Note: the PDK is modified. The flow below ran on ASAP7 with modified .lib files, in which the cells' delays, pin capacitances and power were randomly rescaled. The results are therefore not those of the original ASAP7. The other PDK files (.lef, .gds, wire RC) are unchanged.

[config.mk]
export PLATFORM = asap7
export DESIGN_NAME = bwt_mem_streamer
export DESIGN_NICKNAME = d
export VERILOG_FILES = /design/src/rtl/bwt_mem_streamer.sv
export SDC_FILE = /design/constraint.sdc
export NUM_CORES = 1
export LEC_CHECK = 0
export ABC_AREA = 1
export BUFFER_PORTS_ARGS = -buffer_cell BUFx2_ASAP7_75t_R
export CAP_MARGIN = 20
export CORE_MARGIN = 2.5
export CORE_UTILIZATION = 41
export CORNER = WC
export CTS_BUF_LIST = BUFx8_ASAP7_75t_R BUFx16f_ASAP7_75t_R
export CTS_CLUSTER_DIAMETER = 40
export DETAILED_ROUTE_END_ITERATION = 12
export SLEW_MARGIN = 20
export SYNTH_ARGS = -nofsm -noshare
export SYNTH_HDL_FRONTEND = slang
export SYNTH_SLANG_ARGS = --single-unit
export WC_NLDM_LIB_FILES = /design/modified/asap7sc7p5t_AO_RVT_SS_nldm_211120.lib /design/modified/asap7sc7p5t_INVBUF_RVT_SS_nldm_220122.lib /design/modified/asap7sc7p5t_OA_RVT_SS_nldm_211120.lib /design/modified/asap7sc7p5t_SIMPLE_RVT_SS_nldm_211120.lib /design/modified/asap7sc7p5t_SEQ_RVT_SS_nldm_220123.lib
[constraint.sdc]
# times in ps, capacitances in fF
create_clock -name clk -period 320 [get_ports clk]
set_clock_uncertainty 15 [all_clocks]
set_input_delay 16 -clock clk [delete_from_list [all_inputs] [get_ports clk]]
set_output_delay 16 -clock clk [all_outputs]
set_load 2 [all_outputs]
[src/rtl/bwt_mem_streamer.sv]
// Streams LEN_STR-deep byte memory from address 0 onto a valid/ready byte stream.
// Optional running checksum output when BWT_STREAM_CHECKSUM_EN is defined.
module bwt_mem_streamer #(
  parameter int LEN_ADDR = 10,
  parameter int LEN_STR  = 1024
) (
  input  logic                clk,
  input  logic                rst,
  input  logic                start,
  input  logic [LEN_ADDR:0]   length,
  output logic                busy,
  output logic                done,
  output logic                mem_ren,
  output logic [LEN_ADDR-1:0] mem_addr,
  input  logic [7:0]          mem_dout,
  output logic [7:0]          out_data,
  output logic                out_valid,
  input  logic                out_ready,
  output logic                out_last
`ifdef BWT_STREAM_CHECKSUM_EN
  ,
  output logic [7:0]          checksum
`endif
);

  localparam logic [LEN_ADDR:0] MAX_LEN = (LEN_ADDR+1)'(LEN_STR);
  localparam logic [LEN_ADDR:0] ONE     = (LEN_ADDR+1)'(1);

  typedef enum logic [1:0] {IDLE, FETCH, DRAIN, FIN} state_t;
  typedef struct packed {
    logic       last;
    logic [7:0] data;
  } entry_t;

  state_t            state;
  logic [LEN_ADDR:0] len_q, rd_cnt, wr_cnt, len_clamp;
  entry_t [1:0]      fifo;
  entry_t            head, arr;
  logic              rptr, wptr, inflight;
  logic [1:0]        occ;
  logic [2:0]        pend;
  logic              accept, pop, fifo_pop, push;

  assign len_clamp = (length > MAX_LEN) ? MAX_LEN : length;
  assign accept    = start && (state == IDLE) && !rst;

  // The in-flight read counts as a buffer slot: when the FIFO is empty the
  // returning byte is presented straight from mem_dout, and only stored if
  // it is not taken this cycle.
  assign arr       = {(wr_cnt == len_q - ONE), mem_dout};
  assign head      = (occ == 2'd0 && inflight) ? arr : fifo[rptr];
  assign out_valid = (occ != 2'd0) || inflight;
  assign out_data  = head.data;
  assign out_last  = out_valid && head.last;

  assign pop      = out_valid && out_ready;
  assign fifo_pop = pop && (occ != 2'd0);
  assign push     = inflight && !(pop && occ == 2'd0);

  assign pend     = {1'b0, occ} + {2'b0, inflight} - {2'b0, pop};
  assign mem_ren  = (state == FETCH) && (pend < 3'd2);
  assign mem_addr = (state == FETCH) ? rd_cnt[LEN_ADDR-1:0] : '0;

  assign busy = (state != IDLE) || accept;
  assign done = (state == FIN);

  always_ff @(posedge clk) begin
    if (rst) begin
      state    <= IDLE;
      len_q    <= '0;
      rd_cnt   <= '0;
      wr_cnt   <= '0;
      fifo     <= '0;
      rptr     <= 1'b0;
      wptr     <= 1'b0;
      occ      <= '0;
      inflight <= 1'b0;
    end else begin
      inflight <= mem_ren;
      if (mem_ren)  rd_cnt <= rd_cnt + ONE;
      if (inflight) wr_cnt <= wr_cnt + ONE;
      if (push) begin
        fifo[wptr] <= arr;
        wptr       <= ~wptr;
      end
      if (fifo_pop) rptr <= ~rptr;
      occ <= occ + {1'b0, push} - {1'b0, fifo_pop};

      unique case (state)
        IDLE: if (accept) begin
          len_q  <= len_clamp;
          rd_cnt <= '0;
          wr_cnt <= '0;
          state  <= (len_clamp == '0) ? FIN : FETCH;
        end
        FETCH: if (mem_ren && (rd_cnt + ONE == len_q)) state <= DRAIN;
        DRAIN: if (pop && out_last) state <= FIN;
        FIN:   state <= IDLE;
        default: state <= IDLE;
      endcase
    end
  end

`ifdef BWT_STREAM_CHECKSUM_EN
  always_ff @(posedge clk) begin
    if (rst || accept) checksum <= '0;
    else if (pop)      checksum <= checksum + out_data;
  end
`endif

endmodule

[asap7_excerpts/config.mk]
# Some lines of asap7/config.mk
# The design's config.mk overrides what is set with ?=.
export DONT_USE_CELLS          = *x1p*_ASAP7* *xp*_ASAP7*
export DONT_USE_CELLS          += SDF* ICG*
export IO_PLACER_H             ?= M4
export IO_PLACER_V             ?= M5
export MIN_ROUTING_LAYER       ?= M2
export MIN_CLK_ROUTING_LAYER   ?= M4
export MAX_ROUTING_LAYER       ?= M7
[asap7_excerpts/tech.lef]
# Some lines of asap7/lef/asap7_tech_1x_201209.lef
LAYER M2
  TYPE ROUTING ;
  DIRECTION HORIZONTAL ;
  WIDTH 0.018 ;
  PITCH 0.045 0.036 ;
END M2
LAYER M3
  TYPE ROUTING ;
  DIRECTION VERTICAL ;
  PITCH 0.036 ;
  WIDTH 0.018 ;
END M3
LAYER M4
  TYPE ROUTING ;
  DIRECTION HORIZONTAL ;
  PITCH 0.048 ;
  WIDTH 0.024 ;
END M4
LAYER M5
  TYPE ROUTING ;
  DIRECTION VERTICAL ;
  PITCH 0.048 ;
  WIDTH 0.024 ;
END M5
LAYER M6
  TYPE ROUTING ;
  DIRECTION HORIZONTAL ;
  PITCH 0.064 ;
  WIDTH 0.032 ;
END M6
LAYER M7
  TYPE ROUTING ;
  DIRECTION VERTICAL ;
  PITCH 0.064 ;
  WIDTH 0.032 ;
  TYPE ROUTING ;
  DIRECTION VERTICAL ;
END M7
# Some lines of asap7/lef/asap7sc7p5t_28_R_1x_220121a.lef
SITE asap7sc7p5t
  CLASS CORE ;
  SIZE 0.054 BY 0.270 ;
END asap7sc7p5t
[asap7_excerpts/setRC.tcl]
# Some lines of asap7/setRC.tcl
# kohm/um and fF/um, for estimates until the routed wires are extracted.
set_layer_rc -layer M2 -resistance 4.62311E-02 -capacitance 1.84542E-01
set_layer_rc -layer M3 -resistance 3.63251E-02 -capacitance 1.53955E-01
set_layer_rc -layer M4 -resistance 2.03083E-02 -capacitance 1.89434E-01
set_layer_rc -layer M5 -resistance 1.93005E-02 -capacitance 1.71593E-01
set_layer_rc -layer M6 -resistance 1.18619E-02 -capacitance 1.76146E-01
set_layer_rc -layer M7 -resistance 1.25311E-02 -capacitance 1.47030E-01
set_wire_rc -signal -resistance 3.23151E-02 -capacitance 1.73323E-01
set_wire_rc -clock -resistance 5.13971E-02 -capacitance 1.44549E-01
[asap7_excerpts/modified/cells.lib]
/* modified .lib: these are not the original PDK's values */
/* An excerpt, not the whole library; the values are the modified ones that the flow read. Cells:
   for some kinds of gate, the type with the most instances after synthesis of the first run. Some
   cells of the worst setup path after layout of the first run are included. Some of that path's
   arcs have their delay table, with only the index points near the path's slews and loads. Of an
   arc's conditions, only those that set its delay on the path are kept. Further tables are
   examples, with their first few index points only. All files have the units and conditions of the
   first. Other cells, attributes and tables are omitted. */
/* /design/modified/asap7sc7p5t_AO_RVT_SS_nldm_211120.lib (modified) */
library (asap7sc7p5t_AO_RVT_SS_nldm_211120) {
  delay_model : table_lookup;
  capacitive_load_unit (1,ff);
  leakage_power_unit : "1pW";
  time_unit : "1ps";
  voltage_unit : "1V";
  nom_voltage : 0.63;
  lu_table_template (delay_template_7x7_x1) {
    variable_1 : input_net_transition;
    variable_2 : total_output_net_capacitance;
  }
  cell (AOI21x1_ASAP7_75t_R) {
    area : 0.11664;
    leakage_power () {
      value : 1012.91;
    }
    pin (Y) {
      direction : output;
      function : "(!A1 * !B) + (!A2 * !B)";
      timing () {
        related_pin : "A2";
        timing_sense : negative_unate;
        timing_type : combinational;
        cell_rise (delay_template_7x7_x1) {
          index_1 ("5, 10, 20");
          index_2 ("1.44, 2.88");
          values ( \
            "13.4174, 19.7317", \
            "14.4053, 20.7413", \
            "16.1763, 22.55" \
          );
        }
      }
    }
    pin (A1) {
      direction : input;
      capacitance : 0.967683;
    }
    pin (A2) {
      direction : input;
      capacitance : 0.832231;
    }
    pin (B) {
      direction : input;
      capacitance : 1.00237;
    }
  }
}
/* /design/modified/asap7sc7p5t_INVBUF_RVT_SS_nldm_220122.lib (modified) */
library (asap7sc7p5t_INVBUF_RVT_SS_nldm_211120) {
  lu_table_template (delay_template_7x7_x1) {
    variable_1 : input_net_transition;
    variable_2 : total_output_net_capacitance;
  }
  cell (BUFx2_ASAP7_75t_R) {
    area : 0.0729;
    leakage_power () {
      value : 1018.39;
    }
    pin (Y) {
      direction : output;
      function : "A";
    }
    pin (A) {
      direction : input;
      capacitance : 0.450785;
    }
  }
  cell (BUFx6f_ASAP7_75t_R) {
    area : 0.1458;
    pin (Y) {
      direction : output;
      function : "A";
      timing () {
        related_pin : "A";
        timing_sense : positive_unate;
        timing_type : combinational;
        cell_fall (delay_template_7x7_x1) {
          index_1 ("5, 10");
          index_2 ("2.88, 5.76, 11.52");
          values ( \
            "14.0608, 16.09, 19.4696", \
            "15.1951, 17.1859, 20.5361" \
          );
        }
      }
    }
    pin (A) {
      direction : input;
      capacitance : 0.996124;
    }
  }
  cell (INVx1_ASAP7_75t_R) {
    area : 0.04374;
    leakage_power () {
      value : 459.653;
    }
    pin (Y) {
      direction : output;
      function : "!A";
      timing () {
        related_pin : "A";
        timing_sense : negative_unate;
        timing_type : combinational;
        cell_rise (delay_template_7x7_x1) {
          index_1 ("5, 10");
          index_2 ("0.72, 1.44");
          values ( \
            "6.55778, 9.65138", \
            "7.72563, 10.8406" \
          );
        }
      }
    }
    pin (A) {
      direction : input;
      capacitance : 0.4688;
    }
  }
}
/* /design/modified/asap7sc7p5t_OA_RVT_SS_nldm_211120.lib (modified) */
library (asap7sc7p5t_OA_RVT_SS_nldm_211120) {
  lu_table_template (delay_template_7x7_x1) {
    variable_1 : input_net_transition;
    variable_2 : total_output_net_capacitance;
  }
  cell (OA211x2_ASAP7_75t_R) {
    area : 0.11664;
    leakage_power () {
      value : 1301.94;
    }
    pin (Y) {
      direction : output;
      function : "(A1 * B * C) + (A2 * B * C)";
    }
    pin (A1) {
      direction : input;
      capacitance : 0.343914;
    }
    pin (A2) {
      direction : input;
      capacitance : 0.365866;
    }
    pin (B) {
      direction : input;
      capacitance : 0.277356;
    }
    pin (C) {
      direction : input;
      capacitance : 0.285119;
    }
  }
  cell (OAI21x1_ASAP7_75t_R) {
    area : 0.11664;
    pin (Y) {
      direction : output;
      function : "(!A1 * !A2) + (!B)";
      timing () {
        related_pin : "B";
        timing_sense : negative_unate;
        timing_type : combinational;
        when : "(!A1 * A2)";
        cell_rise (delay_template_7x7_x1) {
          index_1 ("5, 10, 20, 40");
          index_2 ("0.72, 1.44");
          values ( \
            "7.45571, 9.68886", \
            "9.10191, 11.3243", \
            "11.9456, 14.6496", \
            "15.7686, 19.5452" \
          );
        }
      }
    }
    pin (A1) {
      direction : input;
      capacitance : 0.781462;
    }
    pin (A2) {
      direction : input;
      capacitance : 0.664519;
    }
    pin (B) {
      direction : input;
      capacitance : 0.887346;
    }
  }
}
/* /design/modified/asap7sc7p5t_SIMPLE_RVT_SS_nldm_211120.lib (modified) */
library (asap7sc7p5t_SIMPLE_RVT_SS_nldm_211120) {
  lu_table_template (delay_template_7x7_x1) {
    variable_1 : input_net_transition;
    variable_2 : total_output_net_capacitance;
  }
  power_lut_template (power_template_7x7_x1) {
    variable_1 : input_transition_time;
    variable_2 : total_output_net_capacitance;
  }
  cell (AND3x1_ASAP7_75t_R) {
    area : 0.08748;
    leakage_power () {
      value : 1281.63;
    }
    pin (Y) {
      direction : output;
      function : "(A * B * C)";
      timing () {
        related_pin : "A";
        timing_sense : positive_unate;
        timing_type : combinational;
        cell_rise (delay_template_7x7_x1) {
          index_1 ("5, 10");
          index_2 ("0.72, 1.44, 2.88");
          values ( \
            "24.2722, 28.6877, 36.3479", \
            "25.1885, 29.5779, 37.26" \
          );
        }
      }
    }
    pin (A) {
      direction : input;
      capacitance : 0.477341;
    }
    pin (B) {
      direction : input;
      capacitance : 0.444686;
    }
    pin (C) {
      direction : input;
      capacitance : 0.443998;
    }
  }
  cell (NAND2x1_ASAP7_75t_R) {
    area : 0.08748;
    leakage_power () {
      value : 928.109;
    }
    pin (Y) {
      direction : output;
      function : "(!A) + (!B)";
      timing () {
        related_pin : "B";
        timing_sense : negative_unate;
        timing_type : combinational;
        cell_fall (delay_template_7x7_x1) {
          index_1 ("10, 20");
          index_2 ("0.72, 1.44");
          values ( \
            "8.66368, 11.2717", \
            "11.0584, 14.0302" \
          );
        }
      }
      internal_power () {
        related_pin : "B";
        rise_power (power_template_7x7_x1) {
          index_1 ("5, 10, 20");
          index_2 ("0.72, 1.44, 2.88");
          values ( \
            "0.161027, 0.166064, 0.169728", \
            "0.154414, 0.160721, 0.165089", \
            "0.149278, 0.15268, 0.159048" \
          );
        }
      }
    }
    pin (A) {
      direction : input;
      capacitance : 0.656678;
    }
    pin (B) {
      direction : input;
      capacitance : 0.656355;
    }
  }
  cell (NOR2x1_ASAP7_75t_R) {
    area : 0.08748;
    leakage_power () {
      value : 1176.7;
    }
    pin (Y) {
      direction : output;
      function : "(!A * !B)";
      internal_power () {
        related_pin : "B";
        rise_power (power_template_7x7_x1) {
          index_1 ("5, 10");
          index_2 ("0.72, 1.44");
          values ( \
            "0.229201, 0.232536", \
            "0.223055, 0.227057" \
          );
        }
      }
    }
    pin (A) {
      direction : input;
      capacitance : 0.902597;
    }
    pin (B) {
      direction : input;
      capacitance : 0.917428;
    }
  }
  cell (NOR2x2_ASAP7_75t_R) {
    area : 0.1458;
    pin (Y) {
      direction : output;
      function : "(!A * !B)";
      timing () {
        related_pin : "B";
        timing_sense : negative_unate;
        timing_type : combinational;
        cell_fall (delay_template_7x7_x1) {
          index_1 ("10, 20, 40");
          index_2 ("1.44, 2.88, 5.76");
          values ( \
            "8.16796, 10.7036, 15.6004", \
            "10.6154, 13.2085, 18.0581", \
            "14.1195, 17.6735, 23.1875" \
          );
        }
      }
    }
    pin (A) {
      direction : input;
      capacitance : 1.73772;
    }
    pin (B) {
      direction : input;
      capacitance : 1.85013;
    }
  }
  cell (OR4x1_ASAP7_75t_R) {
    area : 0.10206;
    leakage_power () {
      value : 1125.92;
    }
    pin (Y) {
      direction : output;
      function : "(A) + (B) + (C) + (D)";
      timing () {
        related_pin : "A";
        timing_sense : positive_unate;
        timing_type : combinational;
        cell_rise (delay_template_7x7_x1) {
          index_1 ("5, 10");
          index_2 ("0.72, 1.44, 2.88");
          values ( \
            "15.4666, 19.3818, 26.8824", \
            "16.9701, 20.886, 28.4275" \
          );
        }
      }
    }
    pin (A) {
      direction : input;
      capacitance : 0.504129;
    }
    pin (B) {
      direction : input;
      capacitance : 0.463991;
    }
    pin (C) {
      direction : input;
      capacitance : 0.460326;
    }
    pin (D) {
      direction : input;
      capacitance : 0.477701;
    }
  }
  cell (XNOR2x2_ASAP7_75t_R) {
    area : 0.16038;
    pin (Y) {
      direction : output;
      function : "(A * B) + (!A * !B)";
      timing () {
        related_pin : "A";
        timing_sense : negative_unate;
        timing_type : combinational;
        when : "!B";
        cell_fall (delay_template_7x7_x1) {
          index_1 ("10, 20");
          index_2 ("1.44, 2.88, 5.76");
          values ( \
            "39.3913, 43.5764, 50.3364", \
            "41.971, 46.149, 52.89" \
          );
        }
      }
    }
    pin (A) {
      direction : input;
      capacitance : 0.839038;
    }
    pin (B) {
      direction : input;
      capacitance : 0.798676;
    }
  }
  cell (XOR2x2_ASAP7_75t_R) {
    area : 0.16038;
    leakage_power () {
      value : 2139.49;
    }
    pin (Y) {
      direction : output;
      function : "(A * !B) + (!A * B)";
    }
    pin (A) {
      direction : input;
      capacitance : 0.787947;
    }
    pin (B) {
      direction : input;
      capacitance : 0.838075;
    }
  }
}
/* /design/modified/asap7sc7p5t_SEQ_RVT_SS_nldm_220123.lib (modified) */
library (asap7sc7p5t_SEQ_RVT_SS_nldm_220123) {
  lu_table_template (delay_template_7x7) {
    variable_1 : input_net_transition;
    variable_2 : total_output_net_capacitance;
  }
  power_lut_template (passive_power_template_7x1) {
    variable_1 : input_transition_time;
  }
  cell (DFFHQNx1_ASAP7_75t_R) {
    area : 0.2916;
    leakage_power () {
      value : 3242.69;
    }
    pin (QN) {
      direction : output;
      function : "IQN";
      timing () {
        related_pin : "CLK";
        timing_sense : non_unate;
        timing_type : rising_edge;
        cell_rise (delay_template_7x7) {
          index_1 ("5, 10, 20, 40");
          index_2 ("1.44, 2.88");
          values ( \
            "68.8812, 80.1421", \
            "70.5029, 81.7691", \
            "73.8106, 85.0726", \
            "79.929, 91.1907" \
          );
        }
      }
    }
    pin (CLK) {
      direction : input;
      capacitance : 0.317113;
      internal_power () {
        when : "(!D * !QN)";
        fall_power (passive_power_template_7x1) {
          index_1 ("5, 10, 20");
          values ( \
            "0.469354, 0.467167, 0.462906" \
          );
        }
      }
    }
    pin (D) {
      direction : input;
      capacitance : 0.372555;
    }
    ff (IQN,IQNN) {
      clocked_on : "CLK";
      next_state : "!D";
    }
  }
}
(results with the modified .lib)
; ---- Word level (Yosys, flattened, before mapping)
; Cells that the tools add are included.
[op_classes]
add_sub_neg = 7
order_cmp = 5
eq_ne = 8
muxes = 19
bitwise = 2
n_reduce_logical = 23
[op_table]
columns = cell, n
row1 = 11-bit two-way mux, 7
row2 = 9-bit two-way mux, 4
row3 = "11-bit by 1-bit adder with 11-bit output, second input constant", 2
row4 = 11-bit equality test, 2
row5 = 18-bit bitwise mux, 1
row6 = 1-bit logical AND, 12
row7 = "11-bit greater-than comparator, second input constant", 1
row8 = 11-bit zero test, 1
row9 = "11-bit by 1-bit subtractor with 11-bit output, second input constant", 1
row10 = 10-bit two-way mux, 1
row11 = 9-bit demux with 1-bit select, 1
row12 = 2-bit two-way mux, 4
row13 = 2-bit one-hot mux with 4 select lines, 1
row14 = "2-bit equality test, second input constant", 2
row15 = 2-bit zero test, 2
row16 = "1-bit by 2-bit < comparator with 1-bit output, second input constant", 2
row17 = "2-bit inequality test, second input constant", 2
row18 = 2-bit nonzero test, 2
row19 = 2-bit by 1-bit adder with 3-bit output, 1
row20 = "3-bit by 2-bit < comparator with 1-bit output, second input constant", 1
row21 = 3-bit AND reduction, 1
row22 = 3-bit by 1-bit subtractor with 3-bit output, 1
row23 = 2-bit by 1-bit adder with 2-bit output, 1
row24 = "2-bit by 1-bit equality test with 1-bit output, second input constant", 1
row25 = 7 further kinds, 10
[totals]
register_bits = 58
inputBits = 23
output_inout_bits = 23
wordCells = 76

; ---- Logic depth before layout (Yosys ltp)
; Gate-level depths: netlist of the first run.
[logic_depth]
ltp_word = 9
mapped_depth = 16
ltp_nobuf = 15

; ---- Worst setup path after synthesis of the first run
; Ideal clock, no wire load.
[synth_path]
path_kind = register to register
startpoint = register len_q[2]
endpoint = register fifo[17] (netlist name)
setup_time_ps = 23.6
t_arrival_ps = 324.6
required_time_ps = 281.4
setup_slack_ps = -43.2
stages_incl_launch_ff = 13
path_buffers = 1
period_less_slack_ps = 363.2
path_cell_list = DFFHQNx1 -> NAND2x2 -> NOR2x2 -> NAND2x2 -> NOR2x1 -> XOR2x2 -> INVx2 -> AOI21x1 -> INVx2 -> NOR2x2 -> AND4x2 -> OA21x2 -> BUFx2
[synth_via]
elab_chain_cells = 3
[synth_lines]
columns = element, line_no
row1 = "start, declared", 36  ; logic [LEN_ADDR:0] len_q, rd_cnt, wr_cnt, len_clamp;
row2 = "start signal, assigned", 91  ; len_q <= len_clamp;
row3 = 11-bit by 1-bit subtractor with 11-bit output, 50  ; assign arr = {(wr_cnt == len_q - ONE), mem_dout};
row4 = 11-bit equality test, 50
row5 = 18-bit bitwise mux, 83  ; fifo[wptr] <= arr;
row6 = "end signal, assigned by index", 83
row7 = "end, declared", 37  ; entry_t [1:0] fifo;
; No other way between the ends.
; A chain may end at the register's enable or synchronous reset.

; ---- Worst setup path after layout of the first run
[layout_path]
startpoint = register len_q[1]
endpoint = output out_last
[layout_via]
elab_chain_cells = 4
[layout_lines]
columns = element, line_no
row1 = 11-bit by 1-bit subtractor with 11-bit output, 50
row2 = 11-bit equality test, 50
row3 = 9-bit two-way mux, 51  ; assign head = (occ == 2'd0 && inflight) ? arr : fifo[rptr];
row4 = 1-bit logical AND, 54  ; assign out_last = out_valid && head.last;
row5 = "end, declared", 19  ; output logic out_last
; No other way between the ends.

; ---- The excerpt's cells in the synthesized netlist of the first run
[synth_cell_usage]
columns = cell, n, area_um2
row1 = INVx1, 73, 3.193
row2 = DFFHQNx1, 58, 16.913
row3 = NAND2x1, 56, 4.899
row4 = NOR2x1, 48, 4.199
row5 = BUFx2, 48, 3.499
row6 = AOI21x1, 32, 3.732
row7 = OA211x2, 24, 2.799
row8 = AND3x1, 19, 1.662
row9 = XOR2x2, 15, 2.406
row10 = OAI21x1, 10, 1.166
row11 = XNOR2x2, 4, 0.642
row12 = NOR2x2, 4, 0.583
row13 = BUFx6f, 3, 0.437
row14 = OR4x1, 2, 0.204
row15 = types not in the excerpt (17), 94, 11.037
row16 = all cells, 490, 57.372

; ---- Cell delays on the worst setup path of the routed design of the first run
; Loads are pin plus wire capacitance. Wire resistance can move a delay away from a plain table lookup.
[layout_path_start]
path_kind = register to output
launch_clock_arrival_ps = 42.3
[layout_path_arcs]
columns = cell, arc, edge_in_out, input_wire_delay_ps, input_slew_ps, fanout, load_cap_fF, arc_delay_ps, t_out_ps
row1 = DFFHQNx1, CLK -> QN, rise -> rise, 0.0, 12.9, 2, 1.96, 75.5, 117.8
row2 = BUFx3, A -> Y, rise -> rise, 0.1, 42.0, 4, 3.61, 23.7, 141.7
row3 = XNOR2x2, A -> Y, rise -> fall, 0.5, 14.8, 1, 0.80, 38.8, 180.9
row4 = NAND2x1, B -> Y, fall -> rise, 0.1, 11.5, 1, 0.70, 11.6, 192.6
row5 = NAND2x1, B -> Y, rise -> fall, 0.1, 16.2, 1, 1.00, 11.2, 203.9
row6 = OAI21x1, B -> Y, fall -> rise, 0.1, 12.4, 1, 0.93, 10.5, 214.4
row7 = NOR2x1, A -> Y, rise -> fall, 0.1, 23.4, 1, 1.56, 15.6, 230.0
row8 = NAND3x2, C -> Y, fall -> rise, 0.1, 17.0, 1, 1.89, 21.4, 251.5
row9 = NOR2x2, A -> Y, rise -> fall, 0.2, 26.4, 2, 1.49, 13.2, 265.0
row10 = AOI21x1, A2 -> Y, fall -> rise, 0.1, 12.4, 2, 2.76, 20.5, 285.6
row11 = NOR2x2, B -> Y, rise -> fall, 0.4, 34.5, 2, 1.15, 12.5, 298.4
row12 = BUFx3, A -> Y, fall -> fall, 0.1, 15.0, 1, 1.32, 16.7, 315.2
row13 = BUFx6f, A -> Y, fall -> fall, 0.3, 7.4, 1, 2.52, 14.2, 329.7
[layout_capture]
t_arrival_ps = 330.2
required_time_ps = 289.0
setup_slack_ps = -41.2

(results with the modified .lib)
==> parameters.txt, run 1 <==
Parameter                              Value

Routing
  Total number of vias ... 4,205
  Final wirelength ... 1190 um
  M2 wire length ... 481 um
  Via-per-instance ratio ... 6.02
  Wire length on M3 ... 580 um
  Remaining design rule violation count ... 0
  Detailed Routing Iterations Pass 1 ... 3
  Count of nets left with antenna violations after detail routing ... 0
  Routed len/inst ... 1.70 um
  Total length of routed M4 wires ... 96 um
  Number of violations reported at the end of detailed-routing iteration 0 ... 86

Finish
  Area used by multi-input combinational logic ... 33.5 um2
  Ant diodes ... 0
  Post-route core utilization ... 52.3%
  Post-layout net count ... 631
  Sequential Area ... 16.9 um2
  Fraction of layout cells with a size suffix above 1 ... 43.7%
  Most used cells in the layout excluding fill and tap cells ... BUFx2_ASAP7_75t_R, BUFx3_ASAP7_75t_R, INVx1_ASAP7_75t_R
  Finished layout cell area ... 71.4 um2
  Commonest non-fill, non-tap cell in the layout ... BUFx2_ASAP7_75t_R
  Synthesis-to-layout area growth ... 24.5%
  Fill count ... 718

Die
  Die width ... 16.8 um
  Top Ports ... 46
  Area enclosed by the die boundary ... 283 um2
  Starting utilization of the core area ... 42.0%
  Number of rows in the core area ... 43
  DIE HEIGHT ... 16.8 um
  Area of the core region ... 137 um2

Synthesis
  Syn avg cell area ... 0.117 um2
  Total standard cell area after synthesis ... 57.4 um2
  Net count after synthesis ... 513
  Main synth FF type ... DFFHQNx1_ASAP7_75t_R
  Synth area leader ... DFFHQNx1_ASAP7_75t_R
  Sequential area share after synthesis ... 29.5%
  Adder-Cell Fraction of Synth Area ... 0%
  Leading cell types by total area after synthesis ... DFFHQNx1_ASAP7_75t_R, NAND2x1_ASAP7_75t_R, NOR2x1_ASAP7_75t_R, AOI21x1_ASAP7_75t_R, BUFx2_ASAP7_75t_R
  Number of warnings reported in the yosys synthesis log ... 1
  Flops & latches, synth ... 58
  Share of the synthesized netlist area taken by xor and xnor gates ... 6.53%
  Post-synthesis share of cell area spent on and, or, nand and nor gates ... 27.8%
  Complex-gate fraction of the synthesized area ... 23.0%
  Async set-reset flop share out of synthesis ... 0%
  Number of instances in the synthesized netlist ... 490
  Number of unique standard cell types used by synthesis ... 31
  Post-synth top area share ... 29.5%
  Largest family of logic cells by synthesized area ... simple AND/OR/NAND/NOR gates

Timing
  Least-Margin Pin Slew ... 78.0 ps
  Final cycle utilization of the critical path ... 113%
  Max frequency ... 2.77 GHz
  Count of pins over their slew limit ... 0
  Worst relative slew slack ... 75.6%
  RSZ-0062 raised after global routing ... true
  Hold Vio Cnt, Final ... 0
  Minimum setup slack in the final design ... -41.2 ps
  Time the worst path needs with I/O delays and setup ... 361 ps
  Number of failing setup endpoints in the final timing report ... 3

Critical path
  CP Class ... flip-flop to output port
  Arrival time reported for the critical path endpoint ... 330 ps
  Startpoint class of the critical path ... flip-flop
  Data required time of the worst path ... 289 ps
  Biggest fanout along the worst timing path ... 4
  Sort of element at the end of the critical path ... output port
  R2r setup slk ... -18 ps

Clocking
  Number of clock buffers inserted by TritonCTS ... 9
  Clock root cell ... BUFx8_ASAP7_75t_R
  Deepest clock path buffer count ... 2
  Register clock-pin slew on the reported worst setup and hold paths ... 13 ps
  Clock Sink Count ... 58
  TritonCTS clock tree ... built
  H-tree lvl count ... 3
  Clock insertion delay at the later pin of the skew report ... 43 ps

Placement
  Detailed-placement wirelength estimate ... 925 um
  Cell area after placement ... 64.9 um2
  Count of input and output buffers ... 45
  Global placer's final weighted congestion ... 0.538

Global routing
  Number of global-route vias before repair ... 4,049
  Global-route wire length before repair ... 1920 um
  Total routing resource utilization after global routing ... 5.22%
  Largest net degree at the start of global routing ... 29
  Overflow left after global routing ... 0

Pwr
  Total power density per cell area ... 12,300 mW/mm2
  Clock share of power ... 20.8%
  Share of power burned in registers ... 27.9%
  Switching power summed over all nets ... 0.266 mW
  Tot Pwr ... 0.876 mW
  Leak Pwr ... 686 nW
  Switching part of the total ... 30.4%
  Internal power of the cells ... 0.609 mW
  VDD IR-drop max ... 3.89 mV
  Comb power frac ... 51.3%

Status
  Violations in the final reports ... setup timing
  Outcome ... complete, but fails checks

Worst hold path
  Type of the tightest min-delay check ... input port to flip-flop

Flow run
  Count of maximum capacitance violations ... 0
[path summary, 6_finish.rpt]
path         startpoint       end  depth (start not counted)
min reg2reg    fifo[15]  fifo[15]                          2
max            len_q[1]  out_last                         12
max reg2reg    len_q[1]  state[1]                         14
min          length[10]  len_q[7]                          3
[flip-flops by register name, summed over array words and instances, names as in the netlist]
| name | cells |
|---|---|
| rd_cnt | 11 |
| rptr | 1 |
| wr_cnt | 11 |
| len_q | 11 |
| wptr | 1 |
| fifo | 18 |
| inflight | 1 |
| state | 2 |
| occ | 2 |
[per-layer routing]
layer / global-route usage, % / part of all wire [%]
M6: 0 / 0
M5: 1.62 / 2.3
M3: 10.4 / 49
M2: 11.3 / 41
M7: 0 / 0
M4: 1.95 / 8.1
[cell type report]
class / instances / share of cell area (%)
well taps: 86 / 3.51
repair buffers: 159 / 18.0
multi-input cells: 302 / 46.8
clock inverters: 6 / 0.551
clock buffers: 10 / 2.45
flip-flops and latches: 58 / 23.7
inverters: 77 / 4.90
repair inverters: 1 / 0.0816
[cell usage after synthesis (10+ instances only)]
library cell	number
BUFx2_ASAP7_75t_R	48
OA211x2_ASAP7_75t_R	24
NOR2x1_ASAP7_75t_R	48
OAI21x1_ASAP7_75t_R	10
DFFHQNx1_ASAP7_75t_R	58
XOR2x2_ASAP7_75t_R	15
NAND2x1_ASAP7_75t_R	56
INVx1_ASAP7_75t_R	73
AND3x1_ASAP7_75t_R	19
OA21x2_ASAP7_75t_R	16
AOI21x1_ASAP7_75t_R	32
AO21x1_ASAP7_75t_R	19
AO32x1_ASAP7_75t_R	10
[logic make-up (layout without fill, tap and decap cells)]
family | count (synthesis) | after routing
AND/OR/NAND/NOR | 160 | 160
buffers and inverters | 130 | 253
flip-flops | 58 | 58
AO/OA/AOI/OAI | 119 | 119
XOR/XNOR | 23 | 23
[power groups by stage]
stage	registers, mW	logic, mW	clock network (mW)
floorplan	0.249	0.350	0
global placement	0.247	0.435	0
detailed placement	0.248	0.437	0
CTS	0.244	0.451	0.185
global route	0.246	0.474	0.192
finish	0.244	0.449	0.182
[stage by stage]
step	worst slack, ps	hold slack, ps	TNS, ps	cells
floorplan	-40.1	4.68	-189	490
global placement	-14.3	21.3	-33.6	632
detailed placement	-18.6	21.7	-48.3	632
CTS	-43.4	1.35	-74.8	692
global route	-58.6	1.12	-142	699
finish	-41.2	3.78	-71.3	699
[worst max-delay path: stages, from the launching register on]
cell and delay [ps]:
DFFHQNx1_ASAP7_75t_R 76, BUFx3_ASAP7_75t_R 24, XNOR2x2_ASAP7_75t_R 39, NAND2x1_ASAP7_75t_R 12, NAND2x1_ASAP7_75t_R 11, OAI21x1_ASAP7_75t_R 10
NOR2x1_ASAP7_75t_R 16, NAND3x2_ASAP7_75t_R 21, NOR2x2_ASAP7_75t_R 13, AOI21x1_ASAP7_75t_R 21, NOR2x2_ASAP7_75t_R 12, BUFx3_ASAP7_75t_R 17
BUFx6f_ASAP7_75t_R 14
[what timing repair did]
action	in CTS	in global routing
hold buffers	40	0
setup buffers	4	7
setup endpoints to repair	4	8
resized for setup	6	7
hold endpoints to repair	26	0
pin swaps	9	17
cloned	0	1
Note: power is estimated with default switching activity, not from simulation.
==> run 2, diff against run 1 <==
- GPL_TIMING_DRIVEN: unset -> 0
(results with the modified .lib)
==> run 2 against run 1 <==
Against the previous run:
- the flow still finishes with violations (setup timing)
- design area increased by 2.3%
- fmax increased by 1.3%
- largest power group unchanged
- highest routed layer unchanged
- non-clock buffer count increased by 20
- critical endpoint unchanged
==> parameters.txt, run 2 (synthesis results as in run 1) <==
Parameter                              Value

Critical path
  Sort of element at the end of the critical path ... output port
  Most frequent CP cell ... NOR2x2_ASAP7_75t_R
  Arrival time reported for the critical path endpoint ... 326 ps (-5 ps)
  Biggest fanout along the worst timing path ... 3 (-1)
  Startpoint class of the critical path ... flip-flop
  CP Class ... flip-flop to output port
  Crit-path max cell delay ... 68 ps (-8 ps)
  Cell Chain, Critical Path ... BUFx6f, NAND2x2, NOR2x2, NAND2x2, NOR2x1, XOR2x2, BUFx3, INVx2, AOI21x1, INVx2, NOR2x2, AOI21x1, NOR2x2, BUFx6f
  Worst-path cell with the longest stage delay ... DFFHQNx1_ASAP7_75t_R
  Critical path buffers and inverters ... 5 (+2)
  Data required time of the worst path ... 289 ps (about the same)
  Cell class contributing the biggest share of worst-path delay ... simple AND/OR/NAND/NOR gates

Finish
  Final Instance Count excl. Fillers ... 718 (+2.7%)
  Number of flip-flops under the largest register name ... 18 (unchanged)
  Fraction of layout cells with a size suffix above 1 ... 46.2% (+2.5 points)
  Commonest non-fill, non-tap cell in the layout ... BUFx2_ASAP7_75t_R
  Ant diodes ... 0 (unchanged)
  Fill count ... 746 (+3.9%)
  Post-route core utilization ... 53.5% (+1.2 points)
  Post-layout net count ... 650 (+3.0%)
  Biggest register ... fifo
  Most used cells in the layout excluding fill and tap cells ... BUFx2_ASAP7_75t_R, INVx1_ASAP7_75t_R, DFFHQNx1_ASAP7_75t_R
  Synthesis-to-layout area growth ... 27.4%

Global routing
  Global routing M3 resource utilization ... 11.4% (+0.99 points)
  Number of global-route vias before repair ... 4,109 (+1.5%)
  Overflow left after global routing ... 0 (unchanged)
  Total routing resource utilization after global routing ... 5.48% (+0.26 points)
  Fraction of M2 tracks used by global routing ... 11.4% (+0.13 points)
  Largest net degree at the start of global routing ... 11 (-62%)
  Most utilized layer in the global route result ... M2
  Global-route wire length before repair ... 2010 um (+4.5%)
  M4 usage in global routing ... 2.41% (+0.46 points)

Timing
  RSZ-0062 raised after global routing ... true
  Minimum setup slack in the final design ... -36.7 ps (+4.54 ps)
  Number of failing setup endpoints in the final timing report ... 5 (+2)
  Time the worst path needs with I/O delays and setup ... 357 ps (-4.54 ps)
  Final cycle utilization of the critical path ... 111% (-1.4 points)
  Total negative slack for setup checks ... -110 ps (-38.9 ps)
  Max frequency ... 2.80 GHz (+1.3%)
  Count of pins over their slew limit ... 0 (unchanged)
  Least-Margin Pin Slew ... 74.8 ps (-3.21 ps)
  Worst relative slew slack ... 76.6% (+1.0 points)
  Hold Vio Cnt, Final ... 0 (unchanged)

Clocking
  H-tree lvl count ... 3 (unchanged)
  Number of clock buffers inserted by TritonCTS ... 9 (unchanged)
  Clock insertion delay at the later pin of the skew report ... 42 ps (about the same)
  Clock root cell ... BUFx8_ASAP7_75t_R
  TritonCTS clock tree ... built
  Deepest clock path buffer count ... 2 (unchanged)
  Clock Sink Count ... 58 (unchanged)
  Register clock-pin slew on the reported worst setup and hold paths ... 12 ps (about the same)

Pwr
  Switching power summed over all nets ... 0.276 mW (+3.6%)
  Total power density per cell area ... 12,300 mW/mm2 (+0.69%)
  Switching part of the total ... 30.5% (+0.17 points)
  Share of power burned in registers ... 27.0% (-0.9 points)
  VDD IR-drop max ... 3.28 mV (-16%)
  Clock share of power ... 19.3% (-1.5 points)
  Comb power frac ... 53.8% (+2.5 points)
  Leak Pwr ... 713 nW (+4.0%)
  Internal power of the cells ... 0.626 mW (+2.8%)

Die
  Starting utilization of the core area ... 42.0% (unchanged)
  Area enclosed by the die boundary ... 283 um2 (unchanged)
  Die width ... 16.8 um (unchanged)
  Top Ports ... 46 (unchanged)
  DIE HEIGHT ... 16.8 um (unchanged)
  Area of the core region ... 137 um2 (unchanged)
  Number of rows in the core area ... 43 (unchanged)

Routing
  Count of nets left with antenna violations after detail routing ... 0 (unchanged)
  Remaining design rule violation count ... 0 (unchanged)
  Detailed Routing Iterations Pass 1 ... 4 (+1)
  Final wirelength ... 1260 um (+6.1%)
  Routed len/inst ... 1.75 um (+3.3%)
  Number of violations reported at the end of detailed-routing iteration 0 ... 107 (+24%)
  Total number of vias ... 4,336 (+3.1%)
  Via-per-instance ratio ... 6.04 (+0.39%)

Status
  Violations in the final reports ... setup timing
  Outcome ... complete, but fails checks

Flow run
  Count of maximum capacitance violations ... 0 (unchanged)

Worst hold path
  Type of the tightest min-delay check ... input port to flip-flop

Placement
  Count of input and output buffers ... 44 (-2.2%)
  Global placer's final weighted congestion ... 0.531 (-1.3%)
  Detailed-placement wirelength estimate ... 919 um (-0.65%)
  DP Cell Count ... 620 (-1.9%)
==> run 2: final timing paths <==
kind             start       end  slack [ps]  cells past startpoint
max           len_q[0]  out_last         -37                     14
min          out_ready  state[1]           2                      5
max reg2reg   len_q[0]  state[1]         -30                     17
min reg2reg   fifo[14]  fifo[14]          59                      2
==> run 2: cell type report <==
class | count | area (um2) | area share [%]
Inverter | 77 | 3.54 | 4.85
Clock inverter | 7 | 0.452 | 0.618
Timing Repair Buffer | 130 | 10.5 | 14.4
Buffer | 49 | 3.89 | 5.33
Multi-Input combinational cell | 302 | 33.7 | 46.1
Tap cell | 86 | 2.51 | 3.43
Sequential cell | 58 | 16.9 | 23.1
Clock buffer | 9 | 1.57 | 2.15
==> run 2: through the flow <==
step	hold WS [ps]	power [mW]	setup slack (ps)	area [um2]
final	2.07	0.902	-36.7	73.1
after global routing	3.26	0.937	-49.9	73.1
after CTS	0.706	0.884	-38.9	71.2
after detailed placement	21.7	0.666	-64.2	63.3
after global placement	21.2	0.663	-62.5	63.3
after floorplan	4.68	0.599	-40.1	57.5
==> run 2: tightest hold or removal path, cell delays in order <==
cell                 delay, ps
BUFx2_ASAP7_75t_R           12
BUFx2_ASAP7_75t_R           18
AOI21x1_ASAP7_75t_R         10
NOR2x1_ASAP7_75t_R          10
AOI21x1_ASAP7_75t_R          8
==> run 2: power by group through the flow <==
stage          Clock (mW)  Combinational [mW]  Sequential, mW
2_1_floorplan           0               0.350           0.249
3_3_place_gp            0               0.411           0.251
3_5_place_dp            0               0.414           0.252
4_1_cts             0.176               0.464           0.244
5_1_grt             0.182               0.510           0.245
6_report            0.174               0.485           0.244
==> run 2: layer usage <==
metal	wire [um]	vias up
M3	636	163
M7	0	-
M1	-	1823
M6	0	0
M4	113	26
M5	21	0
M2	486	2324
==> run 2: what timing repair did <==
item                       in CTS  in global routing
hold endpoints to repair       22                  0
pin swaps                      20                 24
setup endpoints to repair      32                 24
gates resized for setup        16                  6
hold buffers                   29                  0
setup buffers                  35                 23
==> run 3, diff against run 2 <==
==> constraint.sdc (replaced) <==
# times in ps, capacitances in fF
create_clock -name clk -period 320 [get_ports clk]
set_clock_uncertainty 15 [all_clocks]
set_input_delay 32 -clock clk [delete_from_list [all_inputs] [get_ports clk]]
set_output_delay 32 -clock clk [all_outputs]
set_load 2 [all_outputs]
(results with the modified .lib)
==> run 3 against run 2 <==
Against the previous run:
- the run still ends with setup timing unresolved
- hold slack better by 5.1 ps
- critical path depth is 4 lower
- design area is 2.5% lower
- core utilization is 1.3 points lower
- largest power group unchanged
- via count is 3.3% lower
- fmax is 4.3% lower
- combinational power hardly changed
- first-iteration DRC count is 16% higher
- register-to-register slack worse by 2 ps
- clock power hardly changed
- sequential share of layout area is 0.59 points higher
==> parameters.txt, run 3 (synthesis results as in run 1) <==
Parameter                              Value

Timing
  Worst relative slew slack ... 76.6% (about the same)
  Number of failing setup endpoints in the final timing report ... 5 (unchanged)
  Final cycle utilization of the critical path ... 116% (+5.0 points)
  Max frequency ... 2.68 GHz (-4.3%)
  Worst hold slack after final layout ... 7.19 ps (+5.12 ps)
  Count of pins over their slew limit ... 0 (unchanged)
  Least-Margin Pin Slew ... 74.7 ps (-0.0655 ps)
  Time the worst path needs with I/O delays and setup ... 373 ps (+16.1 ps)
  Minimum setup slack in the final design ... -52.7 ps (-16.1 ps)
  Hold Vio Cnt, Final ... 0 (unchanged)
  RSZ-0062 raised after global routing ... true

Worst hold path
  Endpoint with the worst hold slack ... state[1]
  Type of the tightest min-delay check ... input port to flip-flop
  Hold path startpoint ... out_ready
  Hold path cells ... 4 (-1)

Finish
  Number of flip-flops under the largest register name ... 18 (unchanged)
  Post-route core utilization ... 52.2% (-1.3 points)
  Fill count ... 747 (+0.13%)
  Biggest register ... fifo
  Ant diodes ... 0 (unchanged)
  Post-layout net count ... 624 (-4.0%)
  Fraction of layout cells with a size suffix above 1 ... 43.9% (-2.3 points)
  Synthesis-to-layout area growth ... 24.3%
  Most used cells in the layout excluding fill and tap cells ... BUFx2_ASAP7_75t_R, INVx1_ASAP7_75t_R, BUFx3_ASAP7_75t_R
  Commonest non-fill, non-tap cell in the layout ... BUFx2_ASAP7_75t_R

Die
  Starting utilization of the core area ... 42.0% (unchanged)
  Number of rows in the core area ... 43 (unchanged)
  Die width ... 16.8 um (unchanged)
  Top Ports ... 46 (unchanged)
  Area of the core region ... 137 um2 (unchanged)
  DIE HEIGHT ... 16.8 um (unchanged)
  Area enclosed by the die boundary ... 283 um2 (unchanged)

Routing
  Routed len/inst ... 1.78 um (+1.4%)
  Total number of vias ... 4,194 (-3.3%)
  Detailed Routing Iterations Pass 1 ... 2 (-2)
  Wire length on M3 ... 617 um (-3.0%)
  Max Used Layer ... M5
  Total length of routed M4 wires ... 116 um (+2.7%)
  Final wirelength ... 1230 um (-2.2%)
  Via-per-instance ratio ... 6.06 (+0.36%)
  M2 wire length ... 475 um (-2.3%)
  Remaining design rule violation count ... 0 (unchanged)
  Count of nets left with antenna violations after detail routing ... 0 (unchanged)
  Number of violations reported at the end of detailed-routing iteration 0 ... 124 (+16%)

Critical path
  Arrival time reported for the critical path endpoint ... 326 ps (about the same)
  Number of cells on the worst reg-to-reg path ... 13 (-4)
  Sort of element at the end of the critical path ... output port
  Worst-path cell with the longest stage delay ... DFFHQNx1_ASAP7_75t_R
  Startpoint class of the critical path ... flip-flop
  R2r endpoint ... state[1]
  R2r setup slk ... -32 ps (-2 ps)
  Crit-path max cell delay ... 63 ps (-5 ps)
  CP Class ... flip-flop to output port
  Biggest fanout along the worst timing path ... 3 (unchanged)
  Data required time of the worst path ... 273 ps (-16 ps)
  Cell Chain, Critical Path ... BUFx3, BUFx3, NAND3x1, XOR2x2, XOR2x2, NAND3x1, NOR2x2, AOI21x1, NOR2x2, BUFx6f
  Startpoint of the lowest-slack register-to-register path ... len_q[2]

Flow run
  Count of maximum capacitance violations ... 0 (unchanged)

Clocking
  Clock root cell ... BUFx8_ASAP7_75t_R
  Number of clock buffers inserted by TritonCTS ... 9 (unchanged)
  Clock insertion delay at the later pin of the skew report ... 42 ps (about the same)
  H-tree lvl count ... 3 (unchanged)
  Deepest clock path buffer count ... 2 (unchanged)
  Register clock-pin slew on the reported worst setup and hold paths ... 12 ps (about the same)
  TritonCTS clock tree ... built
  Clock Sink Count ... 58 (unchanged)

Pwr
  Tot Pwr ... 0.899 mW (-0.36%)
  Leak Pwr ... 699 nW (-2.0%)
  VDD IR-drop max ... 3.27 mV (-0.23%)
  Total power density per cell area ... 12,600 mW/mm2 (+2.2%)

Placement
  Detailed-placement wirelength estimate ... 919 um (unchanged)
  Global placer's final weighted congestion ... 0.531 (unchanged)
  Count of input and output buffers ... 44 (unchanged)
  Pre-CTS setup slack ... -64.2 ps (unchanged)

Global routing
  Largest net degree at the start of global routing ... 11 (unchanged)
  Total routing resource utilization after global routing ... 5.36% (-0.12 points)
  Overflow left after global routing ... 0 (unchanged)
  Number of global-route vias before repair ... 4,011 (-2.4%)
  Global-route wire length before repair ... 1960 um (-2.4%)

Status
  Outcome ... complete, but fails checks
  Violations in the final reports ... setup timing
## run 3: cell type report
| cell class | instances | area [um2] | area share [%] |
|---|---|---|---|
| Tap cell | 86 | 2.51 | 3.52 |
| Timing Repair Buffer | 104 | 8.63 | 12.1 |
| Sequential cell | 58 | 16.9 | 23.7 |
| Clock buffer | 9 | 1.57 | 2.21 |
| Buffer | 49 | 3.91 | 5.48 |
| Inverter | 77 | 3.59 | 5.03 |
| Multi-Input combinational cell | 302 | 33.7 | 47.3 |
| Clock inverter | 7 | 0.452 | 0.634 |
## run 3: per-stage QoR
step                      std cells  TNS (ps)  cell area [um2]
after floorplan                 490      -201             57.5
after global placement          620      -548             63.3
after detailed placement        620      -572             63.3
after CTS                       676      -138             69.7
after global routing            692      -270             71.3
final                           692      -127             71.3
## run 3: critical path: cells and delay by family (launching register included)
kind,cells,cell delay (ps)
DFF,1,63
buffers and inverters,3,55
xor gates and xnor gates,2,64
and+or+nand+nor,4,78
AOI/OAI and AO/OA,1,22
## run 3: how the worst max path moves through the flow
stage,depth (start not counted),from,end
floorplan,12,len_q[3],fifo[17]
global placement,13,len_q[3],state[1]
detailed placement,13,len_q[3],state[1]
CTS,14,len_q[1],out_last
global route,14,len_q[1],out_last
finish,10,len_q[2],out_last
## run 3: timing repair
action,4_1_cts,5_1_grt
hold buffers,9,0
hold endpoints to repair,10,0
gates resized for setup,27,7
endpoints found under the setup margin,33,25
setup buffers,34,19
pin swaps,21,24
## run 3: power breakdown
group / total, mW / internal, mW / switching (mW)
Combinational: 0.482 / 0.280 / 0.201
Clock: 0.174 / 0.116 / 0.0572
Sequential: 0.244 / 0.227 / 0.0162
Total: 0.899 / 0.624 / 0.275
## run 3: layer usage
layer | vias to the layer above | global-route usage [%]
M7 | - | 0
M6 | 0 | 0
M5 | 0 | 1.20
M4 | 29 | 2.50
M3 | 151 | 11.1
M2 | 2243 | 11.1
M1 | 1771 | -
